<file path="src/rtl/cella_pkg.sv">
// Shared types, default geometry and address helpers for the CELLA command sequencer.
package cella_pkg;

    localparam int unsigned NUM_BANKS_DEF = 16;
    localparam int unsigned NUM_ROWS_DEF  = 4;
    localparam int unsigned NUM_COLS_DEF  = 8;
    localparam int unsigned WORD_W_DEF    = 16;
    localparam int unsigned RD_LAT_DEF    = 1;
    localparam int unsigned RSP_DEPTH_DEF = 4;

    typedef enum logic [1:0] {
        OP_READ   = 2'b00,
        OP_WRITE  = 2'b01,
        OP_SEARCH = 2'b10,
        OP_NOP    = 2'b11
    } op_e;

    // On the command side the NOP encoding means sweep-search.
    localparam op_e CMD_SWEEP = OP_NOP;

    typedef enum logic {
        S_IDLE,
        S_SWEEP
    } state_e;

    function automatic logic [31:0] addr_col(input logic [31:0] addr, input int unsigned col_w);
        return addr & ((32'd1 << col_w) - 32'd1);
    endfunction

    function automatic logic [31:0] addr_line(input logic [31:0] addr, input int unsigned col_w);
        return addr >> col_w;
    endfunction

    function automatic logic [31:0] addr_join(input logic [31:0] line, input logic [31:0] col,
                                              input int unsigned col_w);
        return (line << col_w) | col;
    endfunction

    function automatic int unsigned popcount(input logic [63:0] v);
        int unsigned n = 0;
        for (int i = 0; i < 64; i++) n += 32'(v[i]);
        return n;
    endfunction

endpackage

</file>
<file path="src/rtl/cella_cmd_seq_if.sv">
// Command, array and response signals of the sequencer; rsp_cnt exists only with CELLA_SEQ_POPCNT_EN.
interface cella_cmd_seq_if #(
    parameter int unsigned ADDR_W = 9,
    parameter int unsigned WORD_W = 16,
    parameter int unsigned COL_W  = 3
);
    logic              cmd_valid;
    logic              cmd_ready;
    logic [1:0]        cmd_op;
    logic [ADDR_W-1:0] cmd_addr;
    logic [WORD_W-1:0] cmd_bank;
    logic              cmd_en;

    logic [1:0]        arr_op_code;
    logic [ADDR_W-1:0] arr_addr;
    logic [WORD_W-1:0] arr_data_bank;
    logic [WORD_W-1:0] arr_data_in;
    logic [WORD_W-1:0] arr_rdata;

    logic              rsp_valid;
    logic              rsp_ready;
    logic [WORD_W-1:0] rsp_data;
    logic [COL_W-1:0]  rsp_col;
    logic              rsp_last;
`ifdef CELLA_SEQ_POPCNT_EN
    localparam int unsigned CNT_W = $clog2(WORD_W + 1);
    logic [CNT_W-1:0]  rsp_cnt;
`endif

    modport master (
        output cmd_valid, cmd_op, cmd_addr, cmd_bank, cmd_en, arr_rdata, rsp_ready,
        input  cmd_ready, arr_op_code, arr_addr, arr_data_bank, arr_data_in,
               rsp_valid, rsp_data, rsp_col, rsp_last
`ifdef CELLA_SEQ_POPCNT_EN
        , input rsp_cnt
`endif
    );

    modport slave (
        input  cmd_valid, cmd_op, cmd_addr, cmd_bank, cmd_en, arr_rdata, rsp_ready,
        output cmd_ready, arr_op_code, arr_addr, arr_data_bank, arr_data_in,
               rsp_valid, rsp_data, rsp_col, rsp_last
`ifdef CELLA_SEQ_POPCNT_EN
        , output rsp_cnt
`endif
    );

endinterface

</file>
<file path="src/rtl/cella_rsp_fifo.sv">
// Show-ahead response FIFO: head entry is visible whenever valid_o is high; flush empties it.
module cella_rsp_fifo #(
    parameter int unsigned W     = 20,
    parameter int unsigned DEPTH = 4
) (
    input  logic         clk,
    input  logic         rst,
    input  logic         flush_i,
    input  logic         push_i,
    input  logic [W-1:0] push_data_i,
    input  logic         pop_i,
    output logic [W-1:0] rd_data_o,
    output logic         valid_o
);
    localparam int unsigned PTR_W = $clog2(DEPTH);

    logic [W-1:0]     mem_q [DEPTH];
    logic [PTR_W-1:0] wr_ptr_q, rd_ptr_q;
    logic [PTR_W:0]   cnt_q;

    always_ff @(posedge clk or posedge rst) begin
        if (rst) begin
            wr_ptr_q <= '0;
            rd_ptr_q <= '0;
            cnt_q    <= '0;
        end else if (flush_i) begin
            wr_ptr_q <= '0;
            rd_ptr_q <= '0;
            cnt_q    <= '0;
        end else begin
            if (push_i) wr_ptr_q <= wr_ptr_q + 1'b1;
            if (pop_i)  rd_ptr_q <= rd_ptr_q + 1'b1;
            cnt_q <= cnt_q + (PTR_W+1)'(push_i) - (PTR_W+1)'(pop_i);
        end
    end

    // NOTE: storage has no reset; cnt_q alone decides which entries are meaningful.
    always_ff @(posedge clk) begin
        if (push_i) mem_q[wr_ptr_q] <= push_data_i;
    end

    assign valid_o   = (cnt_q != '0);
    assign rd_data_o = mem_q[rd_ptr_q];

endmodule

</file>
<file path="src/rtl/cella_cmd_seq.sv">
// CELLA command sequencer: one array op per cycle, sweep-search over all columns, credit-limited responses.
// Define CELLA_SEQ_POPCNT_EN to add rsp_cnt (popcount of rsp_data, captured at FIFO push).
module cella_cmd_seq
    import cella_pkg::*;
#(
    parameter int unsigned NUM_BANKS = NUM_BANKS_DEF,
    parameter int unsigned NUM_ROWS  = NUM_ROWS_DEF,
    parameter int unsigned NUM_COLS  = NUM_COLS_DEF,
    parameter int unsigned WORD_W    = WORD_W_DEF,
    parameter int unsigned RD_LAT    = RD_LAT_DEF,
    parameter int unsigned RSP_DEPTH = RSP_DEPTH_DEF
) (
    input  logic           clk,
    input  logic           rst,
    cella_cmd_seq_if.slave bus
);
    localparam int unsigned BANK_W = $clog2(NUM_BANKS);
    localparam int unsigned ROW_W  = $clog2(NUM_ROWS);
    localparam int unsigned COL_W  = $clog2(NUM_COLS);
    localparam int unsigned LINE_W = BANK_W + ROW_W;
    localparam int unsigned ADDR_W = LINE_W + COL_W;
    localparam int unsigned CRD_W  = $clog2(RSP_DEPTH + 1);
`ifdef CELLA_SEQ_POPCNT_EN
    localparam int unsigned CNT_W  = $clog2(WORD_W + 1);
    localparam int unsigned ENT_W  = WORD_W + COL_W + 1 + CNT_W;
`else
    localparam int unsigned ENT_W  = WORD_W + COL_W + 1;
`endif

    typedef struct packed {
        logic             vld;
        logic [COL_W-1:0] col;
        logic             last;
    } tag_t;

    state_e            state_q;
    logic [COL_W-1:0]  col_cnt_q;
    logic [LINE_W-1:0] swp_line_q;
    logic [WORD_W-1:0] swp_mask_q;
    logic              swp_en_q;
    logic [CRD_W-1:0]  credit_q, credit_d;
    op_e               arr_op_q;
    logic [ADDR_W-1:0] arr_addr_q;
    logic [WORD_W-1:0] arr_bank_q;
    logic              arr_en_q;
    tag_t              iss_q;
    tag_t              pipe_q [RD_LAT];

    logic has_credit, cmd_ready, accept, issue, pop, rsp_valid;
    logic [ENT_W-1:0] push_ent, head_ent;

    assign has_credit = (credit_q < CRD_W'(RSP_DEPTH));
    assign cmd_ready  = !rst && (state_q == S_IDLE) && has_credit;
    assign accept     = bus.cmd_valid && cmd_ready;
    assign pop        = rsp_valid && bus.rsp_ready;

    // NOTE: always_comb outputs get a default first so no path can leave a latch behind.
    always_comb begin
        issue = 1'b0;
        if (state_q == S_SWEEP)
            issue = has_credit;
        else if (accept)
            issue = (bus.cmd_op == OP_READ) || (bus.cmd_op == OP_SEARCH);
        credit_d = credit_q + CRD_W'(issue) - CRD_W'(pop);
    end

    // NOTE: all sequential state uses non-blocking assignments so every register samples pre-edge values.
    always_ff @(posedge clk or posedge rst) begin
        if (rst) begin
            state_q    <= S_IDLE;
            col_cnt_q  <= '0;
            swp_line_q <= '0;
            swp_mask_q <= '0;
            swp_en_q   <= 1'b0;
            credit_q   <= '0;
            arr_op_q   <= OP_NOP;
            arr_addr_q <= '0;
            arr_bank_q <= '0;
            arr_en_q   <= 1'b0;
            iss_q      <= '0;
        end else begin
            credit_q   <= credit_d;
            arr_op_q   <= OP_NOP;
            arr_addr_q <= '0;
            arr_bank_q <= '0;
            arr_en_q   <= 1'b0;
            iss_q      <= '0;
            case (state_q)
                S_IDLE: begin
                    if (accept && bus.cmd_op == CMD_SWEEP) begin
                        state_q    <= S_SWEEP;
                        col_cnt_q  <= '0;
                        swp_line_q <= LINE_W'(addr_line(32'(bus.cmd_addr), COL_W));
                        swp_mask_q <= bus.cmd_bank;
                        swp_en_q   <= bus.cmd_en;
                    end else if (accept) begin
                        arr_op_q   <= op_e'(bus.cmd_op);
                        arr_addr_q <= bus.cmd_addr;
                        arr_bank_q <= bus.cmd_bank;
                        arr_en_q   <= bus.cmd_en;
                        iss_q      <= tag_t'{vld: (bus.cmd_op != OP_WRITE), col: '0, last: 1'b1};
                    end
                end
                S_SWEEP: begin
                    if (has_credit) begin
                        arr_op_q   <= OP_SEARCH;
                        arr_addr_q <= ADDR_W'(addr_join(32'(swp_line_q), 32'(col_cnt_q), COL_W));
                        arr_bank_q <= swp_mask_q;
                        arr_en_q   <= swp_en_q;
                        iss_q      <= tag_t'{vld: 1'b1, col: col_cnt_q,
                                             last: (col_cnt_q == COL_W'(NUM_COLS - 1))};
                        col_cnt_q  <= col_cnt_q + 1'b1;
                        if (col_cnt_q == COL_W'(NUM_COLS - 1)) state_q <= S_IDLE;
                    end
                end
                default: state_q <= S_IDLE;
            endcase
        end
    end

    // iss_q travels with the driven op; RD_LAT more stages line it up with arr_rdata.
    always_ff @(posedge clk or posedge rst) begin
        if (rst) begin
            for (int i = 0; i < RD_LAT; i++) pipe_q[i] <= '0;
        end else begin
            pipe_q[0] <= iss_q;
            for (int i = 1; i < RD_LAT; i++) pipe_q[i] <= pipe_q[i-1];
        end
    end

`ifdef CELLA_SEQ_POPCNT_EN
    assign push_ent = {bus.arr_rdata, pipe_q[RD_LAT-1].col, pipe_q[RD_LAT-1].last,
                       CNT_W'(popcount(64'(bus.arr_rdata)))};
    assign {bus.rsp_data, bus.rsp_col, bus.rsp_last, bus.rsp_cnt} = head_ent;
`else
    assign push_ent = {bus.arr_rdata, pipe_q[RD_LAT-1].col, pipe_q[RD_LAT-1].last};
    assign {bus.rsp_data, bus.rsp_col, bus.rsp_last} = head_ent;
`endif

    cella_rsp_fifo #(
        .W     (ENT_W),
        .DEPTH (RSP_DEPTH)
    ) u_rsp_fifo (
        .clk         (clk),
        .rst         (rst),
        .flush_i     (1'b0),
        .push_i      (pipe_q[RD_LAT-1].vld),
        .push_data_i (push_ent),
        .pop_i       (pop),
        .rd_data_o   (head_ent),
        .valid_o     (rsp_valid)
    );

    assign bus.cmd_ready     = cmd_ready;
    assign bus.rsp_valid     = rsp_valid;
    assign bus.arr_op_code   = arr_op_q;
    assign bus.arr_addr      = arr_addr_q;
    assign bus.arr_data_bank = arr_bank_q;
    assign bus.arr_data_in   = {{(WORD_W-1){1'b0}}, arr_en_q};

endmodule

</file>
<file path="src/flat_wrapper.sv">
// flat-port wrapper written by rule: the top's interface ports become plain ports
module cella_cmd_seq_flat import cella_pkg::*;
#(
    parameter int unsigned NUM_BANKS = NUM_BANKS_DEF,
    parameter int unsigned NUM_ROWS  = NUM_ROWS_DEF,
    parameter int unsigned NUM_COLS  = NUM_COLS_DEF,
    parameter int unsigned WORD_W    = WORD_W_DEF,
    parameter int unsigned RD_LAT    = RD_LAT_DEF,
    parameter int unsigned RSP_DEPTH = RSP_DEPTH_DEF
)
  (clk, rst, bus_cmd_valid, bus_cmd_op, bus_cmd_addr, bus_cmd_bank, bus_cmd_en, bus_arr_rdata, bus_rsp_ready, bus_cmd_ready, bus_arr_op_code, bus_arr_addr, bus_arr_data_bank, bus_arr_data_in, bus_rsp_valid, bus_rsp_data, bus_rsp_col, bus_rsp_last);
  cella_cmd_seq_if #(.ADDR_W(9), .WORD_W(WORD_W), .COL_W(3)) bus_i ();
  input  logic clk;
  input  logic rst;
  input wire logic [$bits(bus_i.cmd_valid)-1:0] bus_cmd_valid;
  input wire logic [$bits(bus_i.cmd_op)-1:0] bus_cmd_op;
  input wire logic [$bits(bus_i.cmd_addr)-1:0] bus_cmd_addr;
  input wire logic [$bits(bus_i.cmd_bank)-1:0] bus_cmd_bank;
  input wire logic [$bits(bus_i.cmd_en)-1:0] bus_cmd_en;
  input wire logic [$bits(bus_i.arr_rdata)-1:0] bus_arr_rdata;
  input wire logic [$bits(bus_i.rsp_ready)-1:0] bus_rsp_ready;
  output wire logic [$bits(bus_i.cmd_ready)-1:0] bus_cmd_ready;
  output wire logic [$bits(bus_i.arr_op_code)-1:0] bus_arr_op_code;
  output wire logic [$bits(bus_i.arr_addr)-1:0] bus_arr_addr;
  output wire logic [$bits(bus_i.arr_data_bank)-1:0] bus_arr_data_bank;
  output wire logic [$bits(bus_i.arr_data_in)-1:0] bus_arr_data_in;
  output wire logic [$bits(bus_i.rsp_valid)-1:0] bus_rsp_valid;
  output wire logic [$bits(bus_i.rsp_data)-1:0] bus_rsp_data;
  output wire logic [$bits(bus_i.rsp_col)-1:0] bus_rsp_col;
  output wire logic [$bits(bus_i.rsp_last)-1:0] bus_rsp_last;
  assign bus_i.cmd_valid = bus_cmd_valid;
  assign bus_i.cmd_op = bus_cmd_op;
  assign bus_i.cmd_addr = bus_cmd_addr;
  assign bus_i.cmd_bank = bus_cmd_bank;
  assign bus_i.cmd_en = bus_cmd_en;
  assign bus_i.arr_rdata = bus_arr_rdata;
  assign bus_i.rsp_ready = bus_rsp_ready;
  assign bus_cmd_ready = bus_i.cmd_ready;
  assign bus_arr_op_code = bus_i.arr_op_code;
  assign bus_arr_addr = bus_i.arr_addr;
  assign bus_arr_data_bank = bus_i.arr_data_bank;
  assign bus_arr_data_in = bus_i.arr_data_in;
  assign bus_rsp_valid = bus_i.rsp_valid;
  assign bus_rsp_data = bus_i.rsp_data;
  assign bus_rsp_col = bus_i.rsp_col;
  assign bus_rsp_last = bus_i.rsp_last;
  cella_cmd_seq #(.NUM_BANKS(NUM_BANKS), .NUM_ROWS(NUM_ROWS), .NUM_COLS(NUM_COLS), .WORD_W(WORD_W), .RD_LAT(RD_LAT), .RSP_DEPTH(RSP_DEPTH)) u_core (.clk(clk), .rst(rst), .bus(bus_i));
endmodule
</file>
<file path="config.mk">
export PLATFORM = ihp-sg13g2
export DESIGN_NAME = cella_cmd_seq_flat
export DESIGN_NICKNAME = d
export VERILOG_FILES = /design/src/rtl/cella_pkg.sv /design/src/rtl/cella_cmd_seq_if.sv /design/src/rtl/cella_rsp_fifo.sv /design/src/rtl/cella_cmd_seq.sv /design/src/flat_wrapper.sv
export SDC_FILE = /design/constraint.sdc
export NUM_CORES = 1
export LEC_CHECK = 0
export ABC_AREA = 1
export BUFFER_PORTS_ARGS = -buffer_cell sg13g2_buf_4
export CAP_MARGIN = 20
export CORE_UTILIZATION = 40
export CTS_BUF_LIST = sg13g2_buf_8
export DETAILED_ROUTE_END_ITERATION = 7
export PLACE_DENSITY = 0.7
export SYNTH_ARGS = -nofsm -noshare
export SYNTH_HDL_FRONTEND = slang
export SYNTH_SLANG_ARGS = --single-unit
</file>
<file path="constraint.sdc">
create_clock -name clk -period 3.7 [get_ports clk]
set_clock_uncertainty 0.05 [all_clocks]
set_input_delay 0.185 -clock clk [delete_from_list [all_inputs] [get_ports clk]]
set_output_delay 0.185 -clock clk [all_outputs]
set_load 0.005 [all_outputs]
</file>
==> flow_metrics.py, run 1 <==
metrics = {
    "run_status": {
        "run_status": "finished with violations",
        "failed_checks": "fanout limit",
    },
    "logic_synthesis": {
        "synth-seq-area-share_pct": 62.58,
        "synth_area_per_cell_um2": 17.34,
        "yosysWarnings": 1,
        "postSynthCellCount": 700,
        "ys_seq_elements": 155,
        "synth_cell_types": 26,
        "post_synthesis_cell_area_um2": 12130,
        "synth_area_leaders": "sg13g2_dfrbpq_1 (63%), sg13g2_nand2_1 (10%), sg13g2_o21ai_1 (9.0%)",
        "synth_top_area_cell": "sg13g2_dfrbpq_1",
        "post-synth-top-area-fraction_pct": 62.58,
    },
    "cts": {
        "number_of_levels_in_the_clock_h_tree": 5,
        "cts_buffers": 49,
        "cts.root.buffer_cell": "sg13g2_buf_8",
        "clock-sinks": 155,
        "post_cts_resize_count": 0,
        "clock_tree_from_tritoncts": "done",
        "cts.clk_slew.worst_paths_ns": 0.03,
        "worst_skew_pair.late_latency_ns": 0.30,
        "clock_path_buffers": 3,
    },
    "floorplanning": {
        "die_w_um": 209.2,
        "die_y_um": 209.2,
        "core-area_um2": 29560,
        "well_tap_count": 0,
        "core.rowCount": 45,
        "die_area_um2": 43750,
        "initial_core_util_pct": 41.06,
        "number_of_top_level_pins": 113,
    },
    "global_routing": {
        "grt_pass1_vias": 5419,
        "grt_overflow": 0,
        "grt_pass1_wl_um": 34020,
        "grt_antenna_before_repair": 0,
        "grt_max_degree": 17,
        "track_usage_pct": 6.538,
    },
    "detailed_routing": {
        "detail_route.wirelength_um": 20780,
        "num_vias": 5062,
        "wl_per_cell_um": 21.38,
        "ant_nets": 0,
        "drcViolationCount": 0,
        "detail_route.iter0.violations": 227,
        "first_pass_iters": 4,
        "viasPerCell": 5.208,
    },
    "timing": {
        "worst-slew-pin-transition_ns": 0.3473,
        "fin_crit_sh_pct": 45.63,
        "setup-tns-final_ns": 0,
        "final_period_minus_worst_setup_slack_ns": 1.688,
        "hold_viol_final": 0,
        "grt_setup_unrepaired": "false",
        "max_slew_violation_count": 0,
        "number_of_max_fanout_violations_in_the_final_report": 1,
        "setup_violations": 0,
        "f_max_mhz": 592.3,
        "relSlewSlack_pct": 86.15,
        "whs_ns": 0.03149,
    },
    "pwr": {
        "p_leak_nw": 980.4,
        "max-vdd-ir-drop_mv": 4.759,
        "power_density_of_the_placed_cells_nw_per_um2": 418.6,
        "total_power_mw": 6.567,
    },
    "placed_design": {
        "gp_routability_congestion": 0.5450,
        "numPortBuffers": 97,
        "post-place-cells": 895,
        "dp_hpwl_um": 15830,
    },
    "cells_and_area": {
        "final_std_cells_w_o_fill": 972,
        "postLayoutCoreUtil_pct": 53.08,
        "finalNetCount": 1017,
        "most_used_cells_in_the_layout_excluding_fill_and_tap_cells": "sg13g2_nand2_1 (171), sg13g2_dfrbpq_1 (155), sg13g2_o21ai_1 (121)",
        "synthToLayoutAreaGrowth_pct": 29.29,
        "post_route_cells_drive_above_1_share_pct": 16.15,
        "most_common_library_cell_in_the_layout_ignoring_fill_and_taps": "sg13g2_nand2_1",
        "antenna_cells_inserted": 0,
    },
    "setup_path": {
        "setup.worst_path.start": "u_core.u_rsp_fifo.rd_ptr_q[0]",
        "cpLargestDelayFamily": "buffers and inverters",
        "reg2reg_slack_ns": 2.13,
        "worst-endpoint-required_ns": 3.46,
        "endpoint_kind": "primary output",
        "critical_path.reg2reg.endpoint": "u_core.swp_mask_q[6]",
        "critical_path_depth": 6,
        "timing_worst_setup_path_type": "reg2out",
        "critical_path_startpoint_category": "register",
        "worst_setup_path_endpoint": "bus_rsp_data[12]",
        "rr_worst_depth": 10,
        "worst-endpoint-arrival_ns": 1.45,
        "worst-path-max-fanout": 8,
        "critical-path-top-cell-by-count": "sg13g2_buf_1",
        "timing.rr.start": "u_core.credit_q[2]",
        "cpPeakStageDelay_ns": 0.27,
        "timing.critical_path.slowest_stage_cell": "sg13g2_dfrbpq_1",
        "path_cells": "buf_1, buf_1, buf_1, a21oi_1, a22oi_1, buf_4",
        "cp.buffers_inverters": 4,
    },
    "flow_run": {
        "max_cap_violations": 0,
    },
    "hold_path": {
        "min_from": "bus_cmd_addr[1]",
        "hold_crit_class": "in2reg",
    },
}
synthesized netlist by cell type, drive strengths merged:
cell type,count
nand2,177
nand2b,4
o21ai,121
a22oi,21
nand3,9
a21oi,51
nor2,20
xor2,5
xnor2,4
nor3,2
dfrbpq,155
nand4,1
inv,64
tiehi,1
nor2b,2
buf,58
a21o,4
tielo,1
routing by layer:
layer   wire length (µm)  up-vias  share of wire, %  GRT usage [%]
Metal1                 -     2832                 -              -
Metal2             11160     2182                54          15.88
Metal3              9363       48                45          10.78
Metal4               259        0               1.2        0.03011
Metal5                 0        -                 0              0
state kept, by name, indices dropped and copies added (netlist names), 5 cells and up:
register                  cells
u_core.bus.arr_addr           9
u_core.u_rsp_fifo.mem_q      80
u_core.swp_mask_q            16
u_core.swp_line_q             6
u_core.bus.arr_data_bank     16
u_core.pipe_q                 5
u_core.iss_q                  5
per-stage QoR:
step                setup slack, ns  cell area [µm²]
floorplan                     1.953            12810
global placement              2.183            14130
CTS                           1.992            15690
global route                  1.871            15690
detailed placement            2.140            14130
finish                        2.012            15690
worst register-to-register path, delay by kind of cell, from the launching register on:
kind                   cells  stage delay, ns
AOI/OAI and AO/OA          1            0.05
buffers and inverters      5            0.70
DFF                        1            0.21
and+or+nand+nor            4            0.41
power breakdown:
| part | total (mW) | internal [mW] | switching [mW] |
|---|---|---|---|
| Sequential | 3.58 | 3.33 | 0.246 |
| Clock | 1.47 | 0.971 | 0.500 |
| Combinational | 1.51 | 0.728 | 0.785 |
| Total | 6.57 | 5.03 | 1.53 |
what timing repair did:
| item | in CTS | in global routing |
|---|---|---|
| endpoints found under the hold margin | 35 | 0 |
| setup buffers | 0 | 0 |
| hold buffers | 23 | 0 |
| setup endpoints to repair | 0 | 0 |
cells by family after synthesis:
group	after synthesis	synth area share, %
buffers and inverters	122	7.596
XOR/XNOR	9	1.077
AO/OA/AOI/OAI	197	15.16
other	2	0.1196
flip-flops	155	62.58
AND/OR/NAND/NOR	215	13.47
area by class of cell:
class / count / area [µm²]
fillers: 1604 / 13870
multi-input cells: 421 / 3605
clock inverters: 5 / 27.22
repair buffers: 183 / 2241
inverters: 64 / 377.4
clock buffers: 49 / 1156
tie cells: 95 / 689.5
flip-flops and latches: 155 / 7593
how the worst min path moves through the flow:
| stage | cells after the start | slack, ns | endpoint |
|---|---|---|---|
| finish | 2 | 0.03 | u_core.bus.arr_addr[1] |
| global route | 2 | 0.003 | u_core.bus.arr_addr[2] |
| CTS | 2 | 0.01 | u_core.bus.arr_addr[1] |
| detailed placement | 0 | 0.13 | u_core.pipe_q[0] |
| global placement | 0 | 0.13 | u_core.pipe_q[4] |
| floorplan | 0 | 0.13 | u_core.pipe_q[0] |
Note: power is estimated with default switching activity, not from simulation.
==> run 2: changes to the inputs <==
- clock period: 3.7 -> 1.6 ns (I/O delays scaled with it)
==> run 2 against run 1 <==
The flow still finishes with violations (fanout limit). Sequential power up 130%. Largest cell class unchanged. Critical path type unchanged. Clock-buffer cell count unchanged. Die area is the same. Non-clock buffer count is 28 higher. Final cell count rose by 2.9%. Worst hold slack worse by 0.0069 ns. Worst setup slack worse by 1.9 ns. Clock power rose by 130%. Register-to-register slack got worse by 1.8 ns.
==> flow_metrics.py, run 2 (same netlist as run 1, synthesis figures left out) <==
metrics = {
    "placed_design": {
        "gp_routability_congestion": 0.5333,
        "numPortBuffers": 97,
        "dp_hpwl_um": 16090,
        "post-place-cells": 900,
        "preCtsSetupSlack_ns": 0.3795,
        "dpl_cell_area_um2": 14180,
    },
    "detailed_routing": {
        "num_vias": 5304,
        "ant_nets": 0,
        "wl_per_cell_um": 22.30,
        "viasPerCell": 5.304,
        "drcViolationCount": 0,
        "detail_route.wirelength_um": 22300,
        "detail_route.iter0.violations": 194,
        "first_pass_iters": 4,
    },
    "setup_path": {
        "endpoint_kind": "primary output",
        "timing_worst_setup_path_type": "reg2out",
        "path_cells": "inv_1, buf_2, buf_1, nand2_1, a22oi_1, buf_4",
        "timing.critical_path.slowest_stage_cell": "sg13g2_dfrbpq_1",
        "worst-endpoint-arrival_ns": 1.32,
        "worst-path-max-fanout": 8,
        "cpPeakStageDelay_ns": 0.21,
        "critical_path_startpoint_category": "register",
        "rr_worst_depth": 6,
        "worst-endpoint-required_ns": 1.47,
    },
    "global_routing": {
        "grt_pass1_vias": 5566,
        "grt_antenna_before_repair": 0,
        "grt_pass1_wl_um": 35400,
        "grt_overflow": 0,
        "track_usage_pct": 6.887,
        "grt_max_degree": 17,
    },
    "cells_and_area": {
        "finalNetCount": 1045,
        "most_common_library_cell_in_the_layout_ignoring_fill_and_taps": "sg13g2_nand2_1",
        "antenna_cells_inserted": 0,
        "postLayoutCoreUtil_pct": 54.52,
        "regMostFlops": "u_core.u_rsp_fifo.mem_q",
        "final_design_area_no_fill_um2": 16120,
        "final_std_cells_w_o_fill": 1000,
        "largest_reg_flops": 80,
        "most_used_cells_in_the_layout_excluding_fill_and_tap_cells": "sg13g2_nand2_1 (171), sg13g2_dfrbpq_1 (155), sg13g2_o21ai_1 (121)",
        "post_route_cells_drive_above_1_share_pct": 16.20,
        "fillerInstances": 1599,
        "synthToLayoutAreaGrowth_pct": 32.81,
    },
    "floorplanning": {
        "core.rowCount": 45,
        "die_y_um": 209.2,
        "number_of_top_level_pins": 113,
        "die_w_um": 209.2,
        "well_tap_count": 0,
        "initial_core_util_pct": 41.06,
        "die_area_um2": 43750,
        "core-area_um2": 29560,
    },
    "cts": {
        "number_of_levels_in_the_clock_h_tree": 5,
        "worst_skew_pair.late_latency_ns": 0.30,
        "cts_buffers": 49,
        "clock_path_buffers": 3,
        "clock-sinks": 155,
        "clock_tree_from_tritoncts": "done",
        "post_cts_resize_count": 0,
        "cts.clk_slew.worst_paths_ns": 0.02,
        "cts.root.buffer_cell": "sg13g2_buf_8",
    },
    "run_status": {
        "failed_checks": "fanout limit",
        "run_status": "finished with violations",
    },
    "timing": {
        "max_slew_violation_count": 0,
        "hold_viol_final": 0,
        "number_of_max_fanout_violations_in_the_final_report": 1,
        "final_period_minus_worst_setup_slack_ns": 1.445,
        "setup_violations": 0,
        "setup_ws_ns": 0.1545,
        "fin_crit_sh_pct": 90.34,
        "setup-tns-final_ns": 0,
        "f_max_mhz": 691.8,
        "whs_ns": 0.02463,
        "relSlewSlack_pct": 85.61,
        "grt_setup_unrepaired": "false",
        "worst-slew-pin-transition_ns": 0.3609,
    },
    "pwr": {
        "p_leak_nw": 956.2,
        "total_power_mw": 15.30,
        "p_sw_share_pct": 23.59,
        "power_switching_mw": 3.609,
        "max-vdd-ir-drop_mv": 30.35,
        "cell_internal_pwr_mw": 11.69,
        "comb_power_share_pct": 23.6,
        "pwr-share-seq_pct": 54.1,
        "power_density_of_the_placed_cells_nw_per_um2": 949.3,
        "clkPwrFrac_pct": 22.3,
    },
    "flow_run": {
        "max_cap_violations": 0,
    },
    "hold_path": {
        "hold_crit_class": "in2reg",
        "hold_depth": 3,
    },
}
==> run 2: cell count changes in the layout (fill, tap and decap cells not counted) <==
cell                  change
sg13g2_inv_2              +1
sg13g2_buf_2              +3
sg13g2_inv_1              -1
sg13g2_dlygate4sd3_1     +23
sg13g2_buf_4              +1
sg13g2_buf_1              +1
==> run 2: path summary, 6_finish.rpt <==
path	startpoint	endpoint	slack, ns
max	u_core.u_rsp_fifo.rd_ptr_q[0]	bus_rsp_data[0]	0.15
max in group asynchronous	rst	u_core.u_rsp_fifo.wr_ptr_q[1]	0.61
min	bus_cmd_valid	u_core.bus.arr_op_code[0]	0.02
min in group asynchronous	rst	u_core.bus.arr_data_bank[2]	0.39
min reg2reg	u_core.iss_q[2]	u_core.pipe_q[2]	0.14
max reg2reg	u_core.state_q	u_core.bus.arr_data_bank[14]	0.35
==> run 2: cell type report <==
class,instances,area (µm²),area share (%)
Clock buffer,49,1156,7.172
Clock inverter,5,27.22,0.1689
Inverter,64,379.2,2.353
Multi-Input combinational cell,421,3605,22.37
Sequential cell,155,7593,47.12
Tie cell,95,689.5,4.278
Timing Repair Buffer,211,2665,16.54
==> run 2: worst max-delay path, delay by kind of cell, from the launching register on <==
family,cells,cell delay [ns]
buf+inv,4,0.59
simple gates,1,0.09
compound gates,1,0.11
flops,1,0.21
==> run 2: routing by layer <==
metal / global-route usage (%) / up-vias / routed length [µm]
Metal5: 0 / - / 2
Metal4: 0.02007 / 2 / 357
Metal3: 10.85 / 70 / 9699
Metal2: 17.39 / 2336 / 12240
Metal1: - / 2896 / -
==> run 2: power groups by stage <==
stage	clock [mW]	combinational, mW	sequential (mW)
after floorplan	0	2.04	8.12
after global placement	0	3.46	8.29
after detailed placement	0	3.55	8.31
after CTS	3.46	3.65	8.28
after global routing	3.63	4.07	8.41
final	3.41	3.61	8.27
==> run 2: repair_timing <==
| action | in CTS | in global routing |
|---|---|---|
| endpoints found under the hold margin | 120 | 0 |
| endpoints found under the setup margin | 0 | 0 |
| hold buffers | 46 | 0 |
| setup buffers | 0 | 0 |
==> run 3: changes to the inputs <==
- ABC_AREA: 1 -> default
==> run 3 against run 2 <==
The run still ends with fanout limit unresolved. Combinational power decreased by 5%. Synthesized cell count decreased by 37%. Area after synthesis shrank 1.7%. Critical endpoint is now bus_rsp_data[7]. Power fell by 2.6%. Final area fell by 2.0%. Via count fell by 23%. First-iteration DRC count fell by 4.1%. Clock-buffer cell count unchanged. Maximum frequency rose by 2.7%. Die area shrank 1.4%.
==> flow_metrics.py, run 3 <==
metrics = {
    "run_status": {
        "run_status": "finished with violations",
        "failed_checks": "fanout limit",
    },
    "cells_and_area": {
        "synthToLayoutAreaGrowth_pct": 32.34,
        "finalNetCount": 777,
        "largest_reg_flops": 80,
        "multiInputGateArea_um2": 3825,
        "most_common_library_cell_in_the_layout_ignoring_fill_and_taps": "sg13g2_dfrbpq_1",
        "regMostFlops": "u_core.u_rsp_fifo.mem_q",
        "postLayoutCoreUtil_pct": 53.85,
        "most_used_cells_in_the_layout_excluding_fill_and_tap_cells": "sg13g2_dfrbpq_1 (155), sg13g2_mux2_1 (104), sg13g2_buf_4 (97)",
        "antenna_cells_inserted": 0,
        "seq_area_um2": 7593,
        "fillerInstances": 1459,
        "post_route_cells_drive_above_1_share_pct": 20.63,
        "final_design_area_no_fill_um2": 15790,
        "final_std_cells_w_o_fill": 732,
    },
    "placed_design": {
        "dpl_cell_area_um2": 13880,
        "dp_hpwl_um": 15020,
        "gp_routability_congestion": 0.5357,
        "post-place-cells": 634,
        "preCtsSetupSlack_ns": 0.3779,
        "numPortBuffers": 97,
    },
    "setup_path": {
        "cpPeakStageDelay_ns": 0.31,
        "path_cells": "buf_1, mux4_1, buf_4",
        "timing_worst_setup_path_type": "reg2out",
        "worst-path-max-fanout": 6,
        "worst-endpoint-arrival_ns": 1.28,
        "timing.critical_path.slowest_stage_cell": "sg13g2_mux4_1",
        "endpoint_kind": "primary output",
        "critical_path_startpoint_category": "register",
        "worst-endpoint-required_ns": 1.47,
    },
    "global_routing": {
        "grt_max_degree": 17,
        "grt_overflow": 0,
        "metal4_layer_usage_reported_by_global_route_pct": 0,
        "grt_pass1_vias": 4609,
        "track_usage_pct": 6.629,
        "grt-busiest-layer": "Metal2",
        "grt_pass1_wl_um": 32550,
        "grt_antenna_before_repair": 0,
        "gr-usage-metal2_pct": 16.39,
        "grtUsagemetal3_pct": 10.69,
    },
    "timing": {
        "whs_ns": 0.03245,
        "relSlewSlack_pct": 88.55,
        "max_slew_violation_count": 0,
        "grt_setup_unrepaired": "false",
        "setup-tns-final_ns": 0,
        "f_max_mhz": 710.8,
        "setup_ws_ns": 0.1930,
        "number_of_max_fanout_violations_in_the_final_report": 1,
        "final_period_minus_worst_setup_slack_ns": 1.407,
        "hold_viol_final": 0,
        "setup_violations": 0,
        "fin_crit_sh_pct": 87.93,
        "worst-slew-pin-transition_ns": 0.2870,
    },
    "floorplanning": {
        "die_y_um": 207.7,
        "die_w_um": 207.7,
        "core-area_um2": 29310,
        "die_area_um2": 43130,
        "initial_core_util_pct": 40.69,
        "core.rowCount": 45,
        "well_tap_count": 0,
        "number_of_top_level_pins": 113,
    },
    "detailed_routing": {
        "detail_route.wirelength_um": 20590,
        "detail_route.iter0.violations": 186,
        "num_vias": 4067,
        "viasPerCell": 5.556,
        "wl_per_cell_um": 28.13,
        "first_pass_iters": 4,
        "drcViolationCount": 0,
        "ant_nets": 0,
    },
    "cts": {
        "cts_buffers": 49,
        "number_of_levels_in_the_clock_h_tree": 5,
        "clock_tree_from_tritoncts": "done",
        "cts.clk_slew.worst_paths_ns": 0.02,
        "postCtsSetupRepairBufs": 0,
        "worst_skew_pair.late_latency_ns": 0.30,
        "cts.root.buffer_cell": "sg13g2_buf_8",
        "clock-sinks": 155,
        "clock_path_buffers": 3,
    },
    "logic_synthesis": {
        "synth_cell_types": 32,
        "netlist_top_cells_count": "sg13g2_dfrbpq_1 (155), sg13g2_mux2_1 (104), sg13g2_a21o_1 (27), sg13g2_and2_1 (27), sg13g2_buf_1 (21)",
        "synth_area_leaders": "sg13g2_dfrbpq_1 (64%), sg13g2_mux2_1 (16%), sg13g2_mux4_1 (6.4%)",
        "ys_seq_elements": 155,
        "post-synth-top-area-fraction_pct": 63.66,
        "yosysWarnings": 1,
        "synth_area_per_cell_um2": 27.11,
        "postSynth.topFlopCell": "sg13g2_dfrbpq_1",
        "synthMostInstantiatedCell": "sg13g2_dfrbpq_1",
        "postSynthCellCount": 440,
        "synth_top_area_cell": "sg13g2_dfrbpq_1",
        "synth-seq-area-share_pct": 63.66,
        "post_synthesis_cell_area_um2": 11930,
    },
    "flow_run": {
        "max_cap_violations": 0,
    },
    "pwr": {
        "p_leak_nw": 985.4,
        "power_density_of_the_placed_cells_nw_per_um2": 944.4,
        "max-vdd-ir-drop_mv": 11.82,
        "total_power_mw": 14.91,
    },
    "hold_path": {
        "hold_crit_class": "in2reg",
    },
}
run 3: cell count changes in the layout (fill, tap and decap cells not counted), sizes merged, moves of 15 or more:
| cell | previous run | this run |
|---|---|---|
| a21o | 4 | 27 |
| a21oi | 51 | 6 |
| a22oi | 21 | 2 |
| and2 | 0 | 27 |
| buf | 214 | 190 |
| inv | 69 | 13 |
| mux2 | 0 | 104 |
| mux4 | 0 | 20 |
| nand2 | 177 | 6 |
| nor2 | 20 | 5 |
| o21ai | 121 | 5 |
run 3: report_power, final:
| group | switching, mW | internal [mW] | total (mW) |
|---|---|---|---|
| Combinational | 1.13 | 2.29 | 3.42 |
| Sequential | 0.612 | 7.47 | 8.08 |
| Clock | 1.16 | 2.25 | 3.40 |
run 3: kinds of logic after synthesis:
family / after synthesis / share of synthesized area (%)
DFF: 155 / 63.66
xor gates and xnor gates: 9 / 1.095
AOI/OAI and AO/OA: 40 / 3.894
other: 2 / 0.1217
and+or+nand+nor: 62 / 4.868
muxes: 124 / 22.21
buffers and inverters: 48 / 4.153
run 3: layout make-up:
cell class	count	share of cell area [%]
tie	95	4.368
multi-input combinational	235	24.23
clock inverter	5	0.1724
timing repair buffer	185	15.52
inverter	8	0.2874
sequential	155	48.10
clock buffer	49	7.322
run 3: timing repair:
item	CTS	global route
gates resized for setup	0	0
hold endpoints to repair	114	0
hold buffers	44	0
run 3: routing by layer:
layer   vias to the layer above  routed length [µm]
Metal1                     2188                   -
Metal3                       31                9052
Metal5                        -                   0
Metal2                     1848               11370
Metal4                        0                 174
run 3: worst paths after layout:
path                                          startpoint                     endpoint  slack (ns)  cells after the start
max                        u_core.u_rsp_fifo.rd_ptr_q[0]              bus_rsp_data[7]        0.19                      3
max reg2reg                           u_core.credit_q[2]  u_core.bus.arr_data_bank[4]        0.34                      5
min reg2reg                              u_core.iss_q[0]             u_core.pipe_q[0]        0.14                      0
min                                        bus_rsp_ready   u_core.u_rsp_fifo.cnt_q[2]        0.03                      4
max in group asynchronous                            rst       u_core.bus.arr_addr[6]        1.02                      4
min in group asynchronous                            rst           u_core.credit_q[0]        0.17                      3
run 3: worst max-delay path: cells and delay by family, from the launching register on:
kind,cells,cell delay [ns]
buffers and inverters,2,0.37
muxes,1,0.31
DFF,1,0.30
